**src/rtl/idli_sqi_m.sv**
```systemverilog
// Quad-SPI (SQI) SRAM master: nibble-serial 16b address in, SQI read/write frame out.
// Define IDLI_SQI_WRITE_EN to build write support; otherwise every request is a read.
module idli_sqi_m (
  input  logic       i_sqi_gck,
  input  logic       i_sqi_rst,
  input  logic       i_sqi_req,
  input  logic       i_sqi_wr,
  input  logic [3:0] i_sqi_addr,
  input  logic [3:0] i_sqi_wdata,
  output logic       o_sqi_wdata_rdy,
  output logic [3:0] o_sqi_rdata,
  output logic       o_sqi_rdata_vld,
  output logic       o_sqi_busy,
  output logic       o_sqi_done,
  output logic       o_sqi_cs_n,
  output logic       o_sqi_sck_en,
  output logic [3:0] o_sqi_sio,
  output logic       o_sqi_sio_oe,
  input  logic [3:0] i_sqi_sio
);

  typedef enum logic [2:0] {
    StIdle, StCmd, StAddrHi, StAddr, StDummy, StRdata, StWdata, StEnd
  } state_e;

  state_e      state_q;
  logic [3:0]  k_q;
  logic        wr_q;
  logic [15:0] addr_buf_q;
  logic        wr_req;

`ifdef IDLI_SQI_WRITE_EN
  assign wr_req = i_sqi_wr;
`else
  logic unused_wr;
  assign wr_req    = 1'b0;
  assign unused_wr = ^{i_sqi_wr, i_sqi_wdata};
`endif

  // k_q holds the current cycle index k; each branch registers the outputs for k+1.
  always_ff @(posedge i_sqi_gck) begin
    if (i_sqi_rst) begin
      state_q         <= StIdle;
      k_q             <= 4'd0;
      wr_q            <= 1'b0;
      o_sqi_wdata_rdy <= 1'b0;
      o_sqi_rdata     <= 4'h0;
      o_sqi_rdata_vld <= 1'b0;
      o_sqi_busy      <= 1'b0;
      o_sqi_done      <= 1'b0;
      o_sqi_cs_n      <= 1'b1;
      o_sqi_sck_en    <= 1'b0;
      o_sqi_sio       <= 4'h0;
      o_sqi_sio_oe    <= 1'b0;
    end else begin
      o_sqi_rdata_vld <= 1'b0;
      o_sqi_done      <= 1'b0;
      o_sqi_wdata_rdy <= 1'b0;
      if (state_q != StIdle) k_q <= k_q + 4'd1;

      // Address nibbles 1..3 arrive while the command and high address byte go out
      if ((state_q == StCmd || state_q == StAddrHi) && k_q <= 4'd3) begin
        case (k_q[1:0])
          2'd1:    addr_buf_q[7:4]   <= i_sqi_addr;
          2'd2:    addr_buf_q[11:8]  <= i_sqi_addr;
          2'd3:    addr_buf_q[15:12] <= i_sqi_addr;
          default: ;
        endcase
      end

      case (state_q)
        StIdle: begin
          if (i_sqi_req) begin
            state_q         <= StCmd;
            k_q             <= 4'd1;
            wr_q            <= wr_req;
            addr_buf_q[3:0] <= i_sqi_addr;
            o_sqi_busy      <= 1'b1;
            o_sqi_cs_n      <= 1'b0;
            o_sqi_sck_en    <= 1'b1;
            o_sqi_sio_oe    <= 1'b1;
            o_sqi_sio       <= 4'h0;
          end
        end
        StCmd: begin
          if (k_q == 4'd1) begin
            o_sqi_sio <= wr_q ? 4'h2 : 4'h3;
          end else begin
            state_q   <= StAddrHi;
            o_sqi_sio <= 4'h0;
          end
        end
        StAddrHi: begin
          if (k_q == 4'd3) begin
            o_sqi_sio <= 4'h0;
          end else begin
            state_q   <= StAddr;
            o_sqi_sio <= addr_buf_q[15:12];
          end
        end
        StAddr: begin
          case (k_q)
            4'd5: o_sqi_sio <= addr_buf_q[11:8];
            4'd6: o_sqi_sio <= addr_buf_q[7:4];
            4'd7: begin
              o_sqi_sio       <= addr_buf_q[3:0];
              o_sqi_wdata_rdy <= wr_q;
            end
            default: begin
`ifdef IDLI_SQI_WRITE_EN
              if (wr_q) begin
                state_q         <= StWdata;
                o_sqi_sio       <= i_sqi_wdata;
                o_sqi_wdata_rdy <= 1'b1;
              end else
`endif
              begin
                state_q      <= StDummy;
                o_sqi_sio_oe <= 1'b0;
                o_sqi_sio    <= 4'h0;
              end
            end
          endcase
        end
        StDummy: begin
          if (k_q == 4'd10) state_q <= StRdata;
        end
        StRdata: begin
          o_sqi_rdata     <= i_sqi_sio;
          o_sqi_rdata_vld <= 1'b1;
          if (k_q == 4'd14) begin
            state_q      <= StEnd;
            o_sqi_sck_en <= 1'b0;
            o_sqi_cs_n   <= 1'b1;
            o_sqi_done   <= 1'b1;
          end
        end
`ifdef IDLI_SQI_WRITE_EN
        StWdata: begin
          if (k_q <= 4'd11) begin
            o_sqi_sio       <= i_sqi_wdata;
            o_sqi_wdata_rdy <= (k_q <= 4'd10);
          end else begin
            state_q      <= StEnd;
            o_sqi_sck_en <= 1'b0;
            o_sqi_cs_n   <= 1'b1;
            o_sqi_sio_oe <= 1'b0;
            o_sqi_sio    <= 4'h0;
            o_sqi_done   <= 1'b1;
          end
        end
`endif
        StEnd: begin
          state_q    <= StIdle;
          k_q        <= 4'd0;
          o_sqi_busy <= 1'b0;
        end
        default: state_q <= StIdle;
      endcase
    end
  end

endmodule

```
**config.mk**
```make
export PLATFORM = ihp-sg13g2
export DESIGN_NAME = idli_sqi_m
export DESIGN_NICKNAME = d
export VERILOG_FILES = /design/src/rtl/idli_sqi_m.sv
export SDC_FILE = /design/constraint.sdc
export NUM_CORES = 1
export LEC_CHECK = 0
export ABC_CLOCK_PERIOD_IN_PS = 1400
export BUFFER_PORTS_ARGS = -buffer_cell sg13g2_buf_2
export CAP_MARGIN = 40
export CORE_ASPECT_RATIO = 1.1
export CORE_MARGIN = 30
export CORE_UTILIZATION = 40
export DETAILED_ROUTE_END_ITERATION = 8
export SYNTH_ARGS = -nofsm -noshare
export SYNTH_HDL_FRONTEND = slang
export SYNTH_SLANG_ARGS = --single-unit
export TNS_END_PERCENT = 100
```
**constraint.sdc**
```tcl
create_clock -name i_sqi_gck -period 1.4 [get_ports i_sqi_gck]
set_input_delay 0.14 -clock i_sqi_gck [delete_from_list [all_inputs] [get_ports i_sqi_gck]]
set_output_delay 0.14 -clock i_sqi_gck [all_outputs]
set_load 0.01 [all_outputs]
```
# --- Yosys cells after proc, flatten, opt, wreduce, memory -nomap -nowiden ---
# Cells that the tools add are included.
op_classes:
  eq_ne: 22
  muxes: 26
  reduce_logical: 19
  bitwise: 2
  n_lt_le_gt_ge: 1
  add_sub_neg: 1
op_table:
  columns: ["op", "n"]
  rows:
  - ["$mux 3", 6]
  - ["$pmux 3 s6", 1]
  - ["$reduce_and 3->1", 6]
  - ["$mux 4", 4]
  - ["$pmux 4 s4", 1]
  - ["$eq 4x3->1 const B", 3]
  - ["$ne 2x2->1 const B", 6]
  - ["$pmux 4 s3", 1]
  - ["$eq 3x3->1 const B", 3]
  - ["$eq 4x4->1 const B", 2]
  - ["$pmux 1 s2", 4]
  - ["$pmux 4 s2", 1]
  - ["$mux 1", 7]
  - ["$eq 3x2->1 const B", 2]
  - ["$reduce_and 6->1", 1]
  - ["$reduce_bool 2->1", 3]
  - ["$add 4x1->4 const B", 1]
  - ["$eq 2x2->1 const B", 2]
  - ["$eq 4x1->1 const B", 1]
  - ["$eq 4x2->1 const B", 1]
  - ["$le 4x2->1 const B", 1]
  - ["$reduce_and 2->1", 2]
  - ["$reduce_bool 4->1", 1]
  - ["$eq 3x1->1 const B", 1]
  - ["9 further kinds", 10]
word_totals:
  regBits: 37
  wordCells: 85
  in_bits: 16

# --- Logic depth before layout (Yosys ltp) ---
# Gate-level depths: netlist (run 1).
logic_depth:
  depth_word: 4
  ltp_mapped: 6
  mapped_depth_nobuf: 5

# --- Worst setup path after synthesis (run 1) ---
# No wires, ideal clock.
synth_path:
  kind: "flip-flop to flip-flop"
  startpoint: "register state_q[0]"
  endpoint: "register state_q[0]"
  t_arrival_ps: 786
  setup_slack_ps: 487
  path_stages_with_launch: 7
  period_less_slack_ps: 913
  cell_sequence: "dfrbpq_1 -> buf_16 -> inv_2 -> nor4_2 -> or4_1 -> nand4_1 -> a22oi_1"
synth_via:
  elab_chain_cells: 3
  elab_cells_between_ends: 14
  cone_classes: "11 x eq/ne; 1 x mux; 2 x reduce/logical"
synth_rtl:
  columns: ["item", "line", "rtl"]
  rows:
  - ["from (decl)", "26", "state_e state_q;"]
  - ["from (signal assigned)", "43", "state_q <= StIdle;"]
  - ["from (signal assigned)", "74", "state_q <= StCmd;"]
  - ["from (signal assigned)", "89", "state_q <= StAddrHi;"]
  - ["$eq 3x3->1, or another cell as far along", "71", "case (state_q)"]
  - ["$ne 2x2->1 (no line)", null, null]
  - ["$reduce_and 6->1 (no line)", null, null]
# Several ways; a longest one is shown, not always the timed one.
# A chain may end at the register's enable or synchronous reset.

# --- Worst setup path in the final report (run 1) ---
layout_path:
  startpoint: "register state_q[0]"
  endpoint: "register addr_buf_q[6]"
layout_via:
  elab_chain_cells: 4
  elab_cells_between_ends: 5
  cone_classes: "2 x eq/ne; 3 x reduce/logical"
layout_rtl:
  columns: ["item", "line", "rtl"]
  rows:
  - ["$eq 3x1->1 or $eq 3x2->1 (tied branches)", "62", "if ((state_q == StCmd || state_q == StAddrHi) && k_q <= 4'd3) begin"]
  - ["$logic_or 1x1->1 (*)", "62", null]
  - ["$logic_and 1x1->1 (*)", "62", null]
  - ["$reduce_and 3->1 (no line) (*)", null, null]
  - ["to (signal assigned)", "64", "2'd1: addr_buf_q[7:4] <= i_sqi_addr;"]
  - ["to (decl)", "29", "logic [15:0] addr_buf_q;"]
# Every way passes the cells marked *; elsewhere a longest branch is shown, timed or not.

==> impl_results.md, run 1 <==
- Status: finished clean
- RR Startpoint: state_q[0]$_SDFFE_PP0P_
- Die width: 150 um
- Dpl cell area: 3950 um2
- Io pins: 31
- DR WL/cell: 22.5 um
- Metal2 Wirelength: 3.11 mm
- Fin crit period: 1.15 ns
- Maximum clock path buffer count: 2
- Avg Cell Area, Syn: 18.2 um2
- ANT nets after route: 0
- FF+latch count, synth: 37
- Tap Count: 0
- Main area contributors after synthesis: dfrbpq_1 (51%), mux2_1 (10%), a21oi_1 (4.1%), nand2_1 (3.3%), nor2_1 (2.9%)
- # H-tree levels: 3
- Fin. Hold Viols: 0
- Library cells used by synthesis: 39
- Critical Path Source: state_q[0]$_SDFFE_PP0P_
- Setup ws final: 0.249 ns
- GP Congestion: 0.489
- Placeable Area: 8770 um2
- Design area: 4100 um2
- Largest area contributor in the netlist: dfrbpq_1
- Max Fclk: 0.869 GHz
- Crit path max-delay family: flip-flops
- Design Power: 3.10 mW
- Die Y-Extent: 159 um
- First-pass GRT wire length: 9.51 mm
- Largest net degree at the start of global routing: 9
- Cell Pwr Density: 756 nW/um2
- Yosys warning count: 1
- Clock skew: 0.00517 ns
- Min-delay src: i_sqi_sio[1]
- Post-CTS sizing: 0
- Metal4 Routed Length: 118 um
- Nets@finish: 284
- Crit path max fanout: 8
- Vias per std cell: 5.62
- Worst path buffer plus inverter count: 1
- Die area: 23800 um2
- HP Class: in2reg
- Netlist Area Pre-Place: 3560 um2
- Tcrit/Tclk final: 82.2%
- Drt initial violations: 65
- Total gr overflow: 0
- Setup bufs post-CTS: 0
- Static Leak: 306 nW
- Total length of routed wires: 6.04 mm
- Seq/Total Area, Yosys: 50.9%
- Total Neg Setup Slack: 0 ns
- Post-DP HPWL: 4.70 mm
- Setup-failing EPs final: 0
- Clock-pin slew on the worst setup and hold paths: 0.04 ns
- Final cell count without fillers: 269
- Max-fanout violation count: 0
- Critical Path RT: 1.51 ns
- Site row count: 26
- Skew-Pair Late Insertion Delay: 0.23 ns
- Critical path cell sequence: buf_1 > xor2_1 > and2_2 > nand2_2 > mux2_1
- Crit path launch type: flop
- Rel. slew slack: 89.3%
- Critical path type: reg2reg
- VDD IR-drop max: 0.00569 V
- Input/output buffers: 24
- Post-Route Utilization: 46.7%
- Most frequent cells in the layout: dfrbpq_1 (37), tiehi (37), buf_2 (25)
- Router iterations before antenna repair: 4
- Dpl cells: 257
- Slowest stage cell, crit path: dfrbpq_1
- Critical Path Max Stage Delay: 0.28 ns
- Pre-CTS setup slack: 0.274 ns
- Tightest Pin Transition: 0.268 ns
- Total number of vias: 1511
- DR DRC count: 0
- RSZ-0062 raised after global routing: false
- CTS root buf: buf_4
- MaxCap Viol Count: 0
- Starting Density: 40.6%
- Worst hold slack: 0.0867 ns
- Post-synthesis cell count: 196
- Worst Setup End Kind: flop
- Share of layout cells above drive strength 1: 17.8%
- Vias in the first global route: 1543
- Top FF cell, synth: dfrbpq_1
- CTS Buf Count: 9
- Metal3 routed WL: 2.81 mm
- Clk sinks: 37
- CP arrival: 1.26 ns
- Area grow syn2layout: 14.9%
- Final Slew Violations: 0
- CTS Hold Bufs: 0
- Gr usage total: 3.59%
- Initial antenna violation count: 0
- Number of inserted diodes: 0
- CTS tree: built
- Post-synth top area share: 50.9%
## kinds of logic (layout without fill, tap and decap cells)
kind of cell / Yosys count / in the layout / share of synthesized area (%)
AND/OR/NAND/NOR: 77 / 77 / 20.2
multiplexers: 20 / 20 / 10.2
other: 2 / 38 / 0.407
XOR/XNOR: 3 / 3 / 1.22
buffers and inverters: 22 / 59 / 6.93
flip-flops: 37 / 37 / 50.9
AO/OA/AOI/OAI: 35 / 35 / 10.2
## power breakdown
group | internal, mW | total (mW) | switching [mW]
clock | 0.241 | 0.475 | 0.233
sequential | 1.85 | 1.97 | 0.129
combinational | 0.336 | 0.645 | 0.309
total | 2.42 | 3.10 | 0.671
## worst paths after layout
| check | end | slack (ns) | depth (start not counted) |
|---|---|---|---|
| worst max-delay path | addr_buf_q[6]$_DFFE_PP_ | 0.25 | 5 |
| worst min-delay path | o_sqi_rdata[1]$_SDFFE_PP0P_ | 0.09 | 3 |
| worst max register to register | addr_buf_q[6]$_DFFE_PP_ | 0.25 | 5 |
| worst min register to register | o_sqi_rdata[1]$_SDFFE_PP0P_ | 0.30 | 2 |
## flip-flops by register name (all words and copies together) (netlist names)
signal and cells:
o_sqi_sio 4, o_sqi_sck_en 1, o_sqi_rdata_vld 1, o_sqi_busy 1, o_sqi_rdata 4, addr_buf_q 16, o_sqi_sio_oe 1, o_sqi_cs_n 1
state_q 3, o_sqi_done 1, k_q 4
## Yosys cell counts (2+ instances only)
library cell and instances:
dfrbpq_1 37, mux2_1 20, a21oi_1 16, nand2_1 16, nor2_1 14, inv_1 9
or2_1 7, a221oi_1 6, a22oi_1 6, nor4_1 6, o21ai_1 6, nor3_1 5
and2_1 4, buf_1 4, nand2b_1 4, buf_8 3, nand2_2 3, and2_2 2
buf_4 2, inv_2 2, nand2b_2 2, nand3_1 2, nand4_1 2, nor2b_1 2
xnor2_1 2
## worst min-delay path, cell delays in order
cell     delay, ns
buf_2         0.06
nand2_1       0.03
a21oi_1       0.05
## metal layers
| layer | vias up | GRT usage, % | share of wire [%] |
|---|---|---|---|
| Metal5 | - | 0 | 0 |
| Metal4 | 0 | 0.0559 | 2.0 |
| Metal3 | 26 | 5.91 | 46 |
| Metal2 | 666 | 8.65 | 52 |
| Metal1 | 819 | - | - |
## final cells by class
cell class	count	area, um2
fillers	543	4680
clock buffers	9	131
repair buffers	36	307
inverters	11	63.5
tie cells	38	276
clock inverters	3	16.3
multi-input cells	135	1490
flip-flops and latches	37	1810
No activity file was read; power rests on OpenSTA's default activity.
==> run 2: changes to the inputs <==
- ABC_CLOCK_PERIOD_IN_PS: 1400 -> 1130
- clock period: 1.4 -> 1.13 ns (I/O delays scaled with it)
==> impl_results.md, run 2 (synthesis gave the netlist of run 1 again) <==
- Share of layout cells above drive strength 1: 19.2% (+1.4 points)
- CP arrival: 1.15 ns (-0.11 ns)
- Tcrit/Tclk final: 92.3% (+10 points)
- Nets@finish: 291 (+2.5%)
- Router iterations before antenna repair: 4 (unchanged)
- Critical path cell sequence: buf_1 > xor2_1 > and2_2 > nand2_2 > mux2_1
- # fillers: 529 (-2.6%)
- Largest net degree at the start of global routing: 9 (unchanged)
- Area grow syn2layout: 16.8%
- RR Startpoint: state_q[1]$_SDFFE_PP0P_
- Skew-Pair Late Insertion Delay: 0.23 ns (about the same)
- Min-delay src: i_sqi_rst
- Fin crit period: 1.04 ns (-0.108 ns)
- Crit path max fanout: 6 (-2)
- Tightest Pin Transition: 0.228 ns (-0.0401 ns)
- Final Slew Violations: 0 (unchanged)
- Io pins: 31 (unchanged)
- Clock skew: 0.00664 ns (+0.00147 ns)
- Internal power: 3.03 mW (+25%)
- Sw Pwr: 832 uW (+24%)
- Top reg by flops: addr_buf_q
- Clock-pin slew on the worst setup and hold paths: 0.04 ns (about the same)
- Worst Setup End Kind: flop
- Most common cell after layout, fill and taps aside: tiehi
- Vias per std cell: 5.54 (-1.3%)
- DR DRC count: 0 (unchanged)
- Clk network pwr share: 15.4% (about the same)
- Switching part of the total: 21.6% (-0.13 points)
- Post-Route Utilization: 47.4% (+0.74 points)
- Starting Density: 40.6% (unchanged)
- DR WL/cell: 21.5 um (-4.1%)
- Die width: 150 um (unchanged)
- Flop2flop setup slack: 0.09 ns (-0.16 ns)
- Metal4 Routed Length: 107 um (-9.3%)
- Max reg flops: 16 (unchanged)
- Total number of vias: 1530 (+1.3%)
- Pre-CTS setup slack: 0.0842 ns (-0.190 ns)
- Flop pwr share: 63.1% (-0.7 points)
- Gr usage total: 3.58% (-0.017 points)
- Crit path depth: 5 (unchanged)
- MaxCap Viol Count: 0 (unchanged)
- Crit path max-delay family: simple AND/OR/NAND/NOR gates
- ANT nets after route: 0 (unchanged)
- Max Fclk: 0.959 GHz (+10%)
- Worst path buffer plus inverter count: 1 (unchanged)
- Clk sinks: 37 (unchanged)
- Number of inserted diodes: 0 (unchanged)
- R2R depth: 5 (unchanged)
- Tap Count: 0 (unchanged)
- Drt initial violations: 37 (-43%)
- CTS tree: built
- Cell Pwr Density: 928 nW/um2 (+23%)
- Worst hold slack: 0.0511 ns (-0.0356 ns)
- First-pass GRT wire length: 9.53 mm (+0.15%)
- Critical path type: reg2reg
- Worst Hold Path EP: k_q[3]$_SDFF_PP0_
- Setup ws final: 0.0868 ns (-0.162 ns)
- Rel. slew slack: 90.9% (+1.6 points)
- HP Class: in2reg
- GP Congestion: 0.488 (-0.27%)
- Dpl cells: 263 (+2.3%)
- Metal3 routed WL: 2.83 mm (+0.86%)
- Crit path launch type: flop
- Max-fanout violation count: 0 (unchanged)
- Total gr overflow: 0 (unchanged)
- Static Leak: 305 nW (-0.36%)
- CTS Buf Count: 9 (unchanged)
- Hold depth: 2 (-1)
- Total length of routed wires: 5.95 mm (-1.6%)
- VDD IR-drop max: 0.00655 V (+15%)
- Fin. Hold Viols: 0 (unchanged)
- Input/output buffers: 24 (unchanged)
- Worst R2R End: addr_buf_q[6]$_DFFE_PP_
- # H-tree levels: 3 (unchanged)
- Total Neg Setup Slack: 0 ns (unchanged)
- CTS Hold Bufs: 0 (unchanged)
- Metal2 Wirelength: 3.01 mm (-3.4%)
- Initial antenna violation count: 0 (unchanged)
- Die Y-Extent: 159 um (unchanged)
- Slowest stage cell, crit path: dfrbpq_1
- Comb power frac: 21.5% (+0.6 points)
- Final cell count without fillers: 276 (+2.6%)
- Placeable Area: 8770 um2 (unchanged)
- Site row count: 26 (unchanged)
- Critical Path RT: 1.24 ns (-0.27 ns)
- Vias in the first global route: 1676 (+8.6%)
- CTS root buf: buf_4
- Maximum clock path buffer count: 2 (unchanged)
- Die area: 23800 um2 (unchanged)
- Critical Path Max Stage Delay: 0.24 ns (-0.04 ns)
- Most frequent cells in the layout: tiehi (37), dfrbpq_1 (34), buf_2 (26)
- Setup-failing EPs final: 0 (unchanged)
- Status: finished clean
- Post-DP HPWL: 4.76 mm (+1.2%)
run 2: changes by cell type in the layout (fill, tap and decap cells not counted), sizes merged:
| cell | delta |
|---|---|
| buf | +7 |
run 2: cell type report:
class	instances	area, um2	area share [%]
clock buffer	9	131	3.14
sequential	37	1820	43.7
tie	38	276	6.63
inverter	11	63.5	1.53
timing repair buffer	43	367	8.81
multi-input combinational	135	1490	35.8
clock inverter	3	16.3	0.392
run 2: what timing repair did:
| item | in CTS | in global routing |
|---|---|---|
| setup endpoints to repair | 0 | 5 |
| setup buffers | 0 | 1 |
| resized for setup | 0 | 5 |
run 2: worst max path at each step:
stage / from / to
after global placement: state_q[2]$_SDFFE_PP0P_ / o_sqi_sio[3]$_SDFFE_PP0P_
after global routing: k_q[0]$_SDFF_PP0_ / o_sqi_sio[1]$_SDFFE_PP0P_
after floorplan: state_q[0]$_SDFFE_PP0P_ / state_q[0]$_SDFFE_PP0P_
final: state_q[1]$_SDFFE_PP0P_ / addr_buf_q[6]$_DFFE_PP_
after detailed placement: k_q[0]$_SDFF_PP0_ / state_q[1]$_SDFFE_PP0P_
after CTS: state_q[0]$_SDFFE_PP0P_ / addr_buf_q[6]$_DFFE_PP_
run 2: routing by layer:
layer	GRT usage, %	up-vias	share of wire (%)
Metal1	-	836	-
Metal2	8.27	674	51
Metal3	6.19	20	48
Metal4	0	0	1.8
Metal5	0	-	0
run 2: stage by stage:
step | instance area (um2) | power (mW)
after CTS | 4140 | 3.88
final | 4160 | 3.86
after global routing | 4160 | 4.05
after global placement | 3990 | 3.27
after detailed placement | 3990 | 3.28
after floorplan | 3820 | 3.12
run 2: worst reg2reg max path, stage delays in order (launching register included):
cell	delay, ns
dfrbpq_1	0.24
buf_1	0.14
xor2_1	0.12
and2_2	0.14
nand2_2	0.12
mux2_1	0.17
run 2: power by group through the flow:
stage | clock network, mW | registers, mW | logic, mW
global route | 0.664 | 2.46 | 0.920
CTS | 0.616 | 2.44 | 0.830
global placement | 0 | 2.45 | 0.820
detailed placement | 0 | 2.46 | 0.823
floorplan | 0 | 2.42 | 0.700
finish | 0.593 | 2.43 | 0.831
==> run 3: changes to the inputs <==
- CORE_ASPECT_RATIO: 1.1 -> 2
==> impl_results.md, run 3 (synthesis gave the netlist of run 1 again) <==
- Top reg by flops: addr_buf_q
- Tightest Pin Transition: 0.225 ns (-0.00286 ns)
- Number of inserted diodes: 0 (unchanged)
- Critical Path RT: 1.24 ns (about the same)
- Maximum clock path buffer count: 2 (unchanged)
- Die width: 127 um (-16%)
- Post-DP HPWL: 5.38 mm (+13%)
- Drt initial violations: 84 (+130%)
- ANT nets after route: 0 (unchanged)
- Fin. Hold Viols: 0 (unchanged)
- Total gr overflow: 0 (unchanged)
- Most frequent cells in the layout: tiehi (37), dfrbpq_1 (35), buf_2 (30)
- # H-tree levels: 3 (unchanged)
- Most common cell after layout, fill and taps aside: tiehi
- Nets@finish: 290 (-0.34%)
- Critical path type: reg2reg
- Setup ws final: 0.0706 ns (-0.0161 ns)
- Io pins: 31 (unchanged)
- CTS tree: built
- Final Slew Violations: 0 (unchanged)
- Dpl cell area: 4000 um2 (+0.23%)
- Cell Pwr Density: 932 nW/um2 (+0.53%)
- GP Congestion: 0.483 (-1.0%)
- Site row count: 35 (+35%)
- Metal3 routed WL: 2.29 mm (-19%)
- Gr usage total: 4.04% (+0.46 points)
- Flop pwr share: 62.5% (-0.6 points)
- Clock skew: 0.00635 ns (-0.000290 ns)
- First-pass GRT wire length: 10.2 mm (+7.6%)
- Status: finished clean
- RSZ-0062 raised after global routing: false
- Sw Pwr: 869 uW (+4.5%)
- Comb power frac: 22.2% (+0.7 points)
- Max Used Layer: Metal5
- Static Leak: 299 nW (-1.7%)
- Vias in the first global route: 1530 (-8.7%)
- Crit path launch type: flop
- Internal power: 3.04 mW (+0.49%)
- Critical Path Source: k_q[2]$_SDFF_PP0_
- Worst Setup End Kind: flop
- CTS root buf: buf_4
- Skew-Pair Late Insertion Delay: 0.23 ns (about the same)
- VDD IR-drop max: 0.00678 V (+3.5%)
- Switching part of the total: 22.2% (+0.67 points)
- Max-fanout violation count: 0 (unchanged)
- Metal4 Routed Length: 490 um (+360%)
- Total Neg Setup Slack: 0 ns (unchanged)
- Fin crit period: 1.06 ns (+0.0161 ns)
- Hold depth: 3 (+1)
- Flop2flop setup slack: 0.07 ns (-0.02 ns)
- Largest net degree at the start of global routing: 9 (unchanged)
- R2R depth: 6 (+1)
- Die Y-Extent: 193 um (+22%)
- Input/output buffers: 24 (unchanged)
- Die area: 24500 um2 (+2.8%)
- Area grow syn2layout: 17.7%
- # fillers: 539 (+1.9%)
- Share of layout cells above drive strength 1: 21.8% (+2.6 points)
- Crit path max fanout: 8 (+2)
- Min-delay src: i_sqi_sio[1]
- Design Power: 3.91 mW (+1.4%)
- Worst setup path end: state_q[0]$_SDFFE_PP0P_
- Max Fclk: 0.944 GHz (-1.5%)
- RR Startpoint: k_q[2]$_SDFF_PP0_
- Router iterations before antenna repair: 4 (unchanged)
- Setup-failing EPs final: 0 (unchanged)
- HP Class: in2reg
- DR DRC count: 0 (unchanged)
- Initial antenna violation count: 0 (unchanged)
- Rel. slew slack: 91.0% (+0.11 points)
- CTS Buf Count: 9 (unchanged)
- Tcrit/Tclk final: 93.7% (+1.4 points)
- Pre-CTS setup slack: 0.0433 ns (-0.0409 ns)
- Total length of routed wires: 6.73 mm (+13%)
- DR WL/cell: 24.5 um (+14%)
- Clk network pwr share: 15.3% (about the same)
- Max reg flops: 16 (unchanged)
- Design area: 4190 um2 (+0.83%)
- Placeable Area: 8760 um2 (-0.12%)
- Clock-pin slew on the worst setup and hold paths: 0.05 ns (about the same)
- Vias per std cell: 5.66 (+2.1%)
- Starting Density: 40.7% (+0.050 points)
- MaxCap Viol Count: 0 (unchanged)
- CP arrival: 1.16 ns (about the same)
- Total number of vias: 1557 (+1.8%)
- Metal2 Wirelength: 3.95 mm (+31%)
- Worst R2R End: state_q[0]$_SDFFE_PP0P_
- Clk sinks: 37 (unchanged)
- Tap Count: 0 (unchanged)
==> run 3: cell count changes in the layout (fill, tap and decap cells not counted), sizes merged <==
cell  change
buf       -1
==> run 3: per-stage QoR <==
stage / hold slack, ns / std cells / utilization (%)
2_1_floorplan: 0.219 / 232 / -
3_3_place_gp: 0.284 / 261 / 45.7
3_5_place_dp: 0.288 / 261 / 45.7
4_1_cts: 0.0343 / 273 / 47.3
5_1_grt: 0.0313 / 275 / 47.9
6_report: 0.0556 / 275 / 47.9
==> run 3: cell type report <==
class	count	area (um2)	area share (%)
Sequential cell	37	1820	43.3
Multi-Input combinational cell	135	1510	36.0
Timing Repair Buffer	42	383	9.13
Tie cell	38	276	6.57
Clock buffer	9	131	3.11
Inverter	11	63.5	1.51
Clock inverter	3	16.3	0.389
==> run 3: worst max-delay path: stages (launching register included) <==
cell and delay (ns):
dfrbpq_1 0.24, buf_8 0.11, o21ai_1 0.08, nor3_1 0.15, or4_1 0.14, nand4_1 0.11
a22oi_1 0.10
==> run 3: per-layer routing <==
layer,vias up,GRT usage [%]
Metal1,834,-
Metal2,669,11.8
Metal3,52,4.90
Metal4,2,0.403
Metal5,-,0
==> run 3: repair_timing <==
item | in CTS | in global routing
hold buffers | 0 | 0
setup buffers | 0 | 2
resized for setup | 0 | 7
endpoints found under the setup margin | 0 | 11
==> run 3: power groups by stage <==
stage               combinational, mW  clock (mW)  sequential (mW)
finish                          0.867       0.600             2.44
global route                    0.958       0.671             2.48
CTS                             0.850       0.629             2.44
detailed placement              0.844           0             2.47
global placement                0.841           0             2.46
floorplan                       0.700           0             2.42
==> run 3: how the worst min path moves through the flow <==
| stage | end | slack, ns |
|---|---|---|
| detailed placement | o_sqi_rdata[1]$_SDFFE_PP0P_ | 0.29 |
| global placement | o_sqi_rdata[3]$_SDFFE_PP0P_ | 0.28 |
| global route | o_sqi_rdata[3]$_SDFFE_PP0P_ | 0.03 |
| CTS | o_sqi_rdata[1]$_SDFFE_PP0P_ | 0.03 |
| finish | o_sqi_rdata[1]$_SDFFE_PP0P_ | 0.06 |
| floorplan | o_sqi_rdata[0]$_SDFFE_PP0P_ | 0.22 |
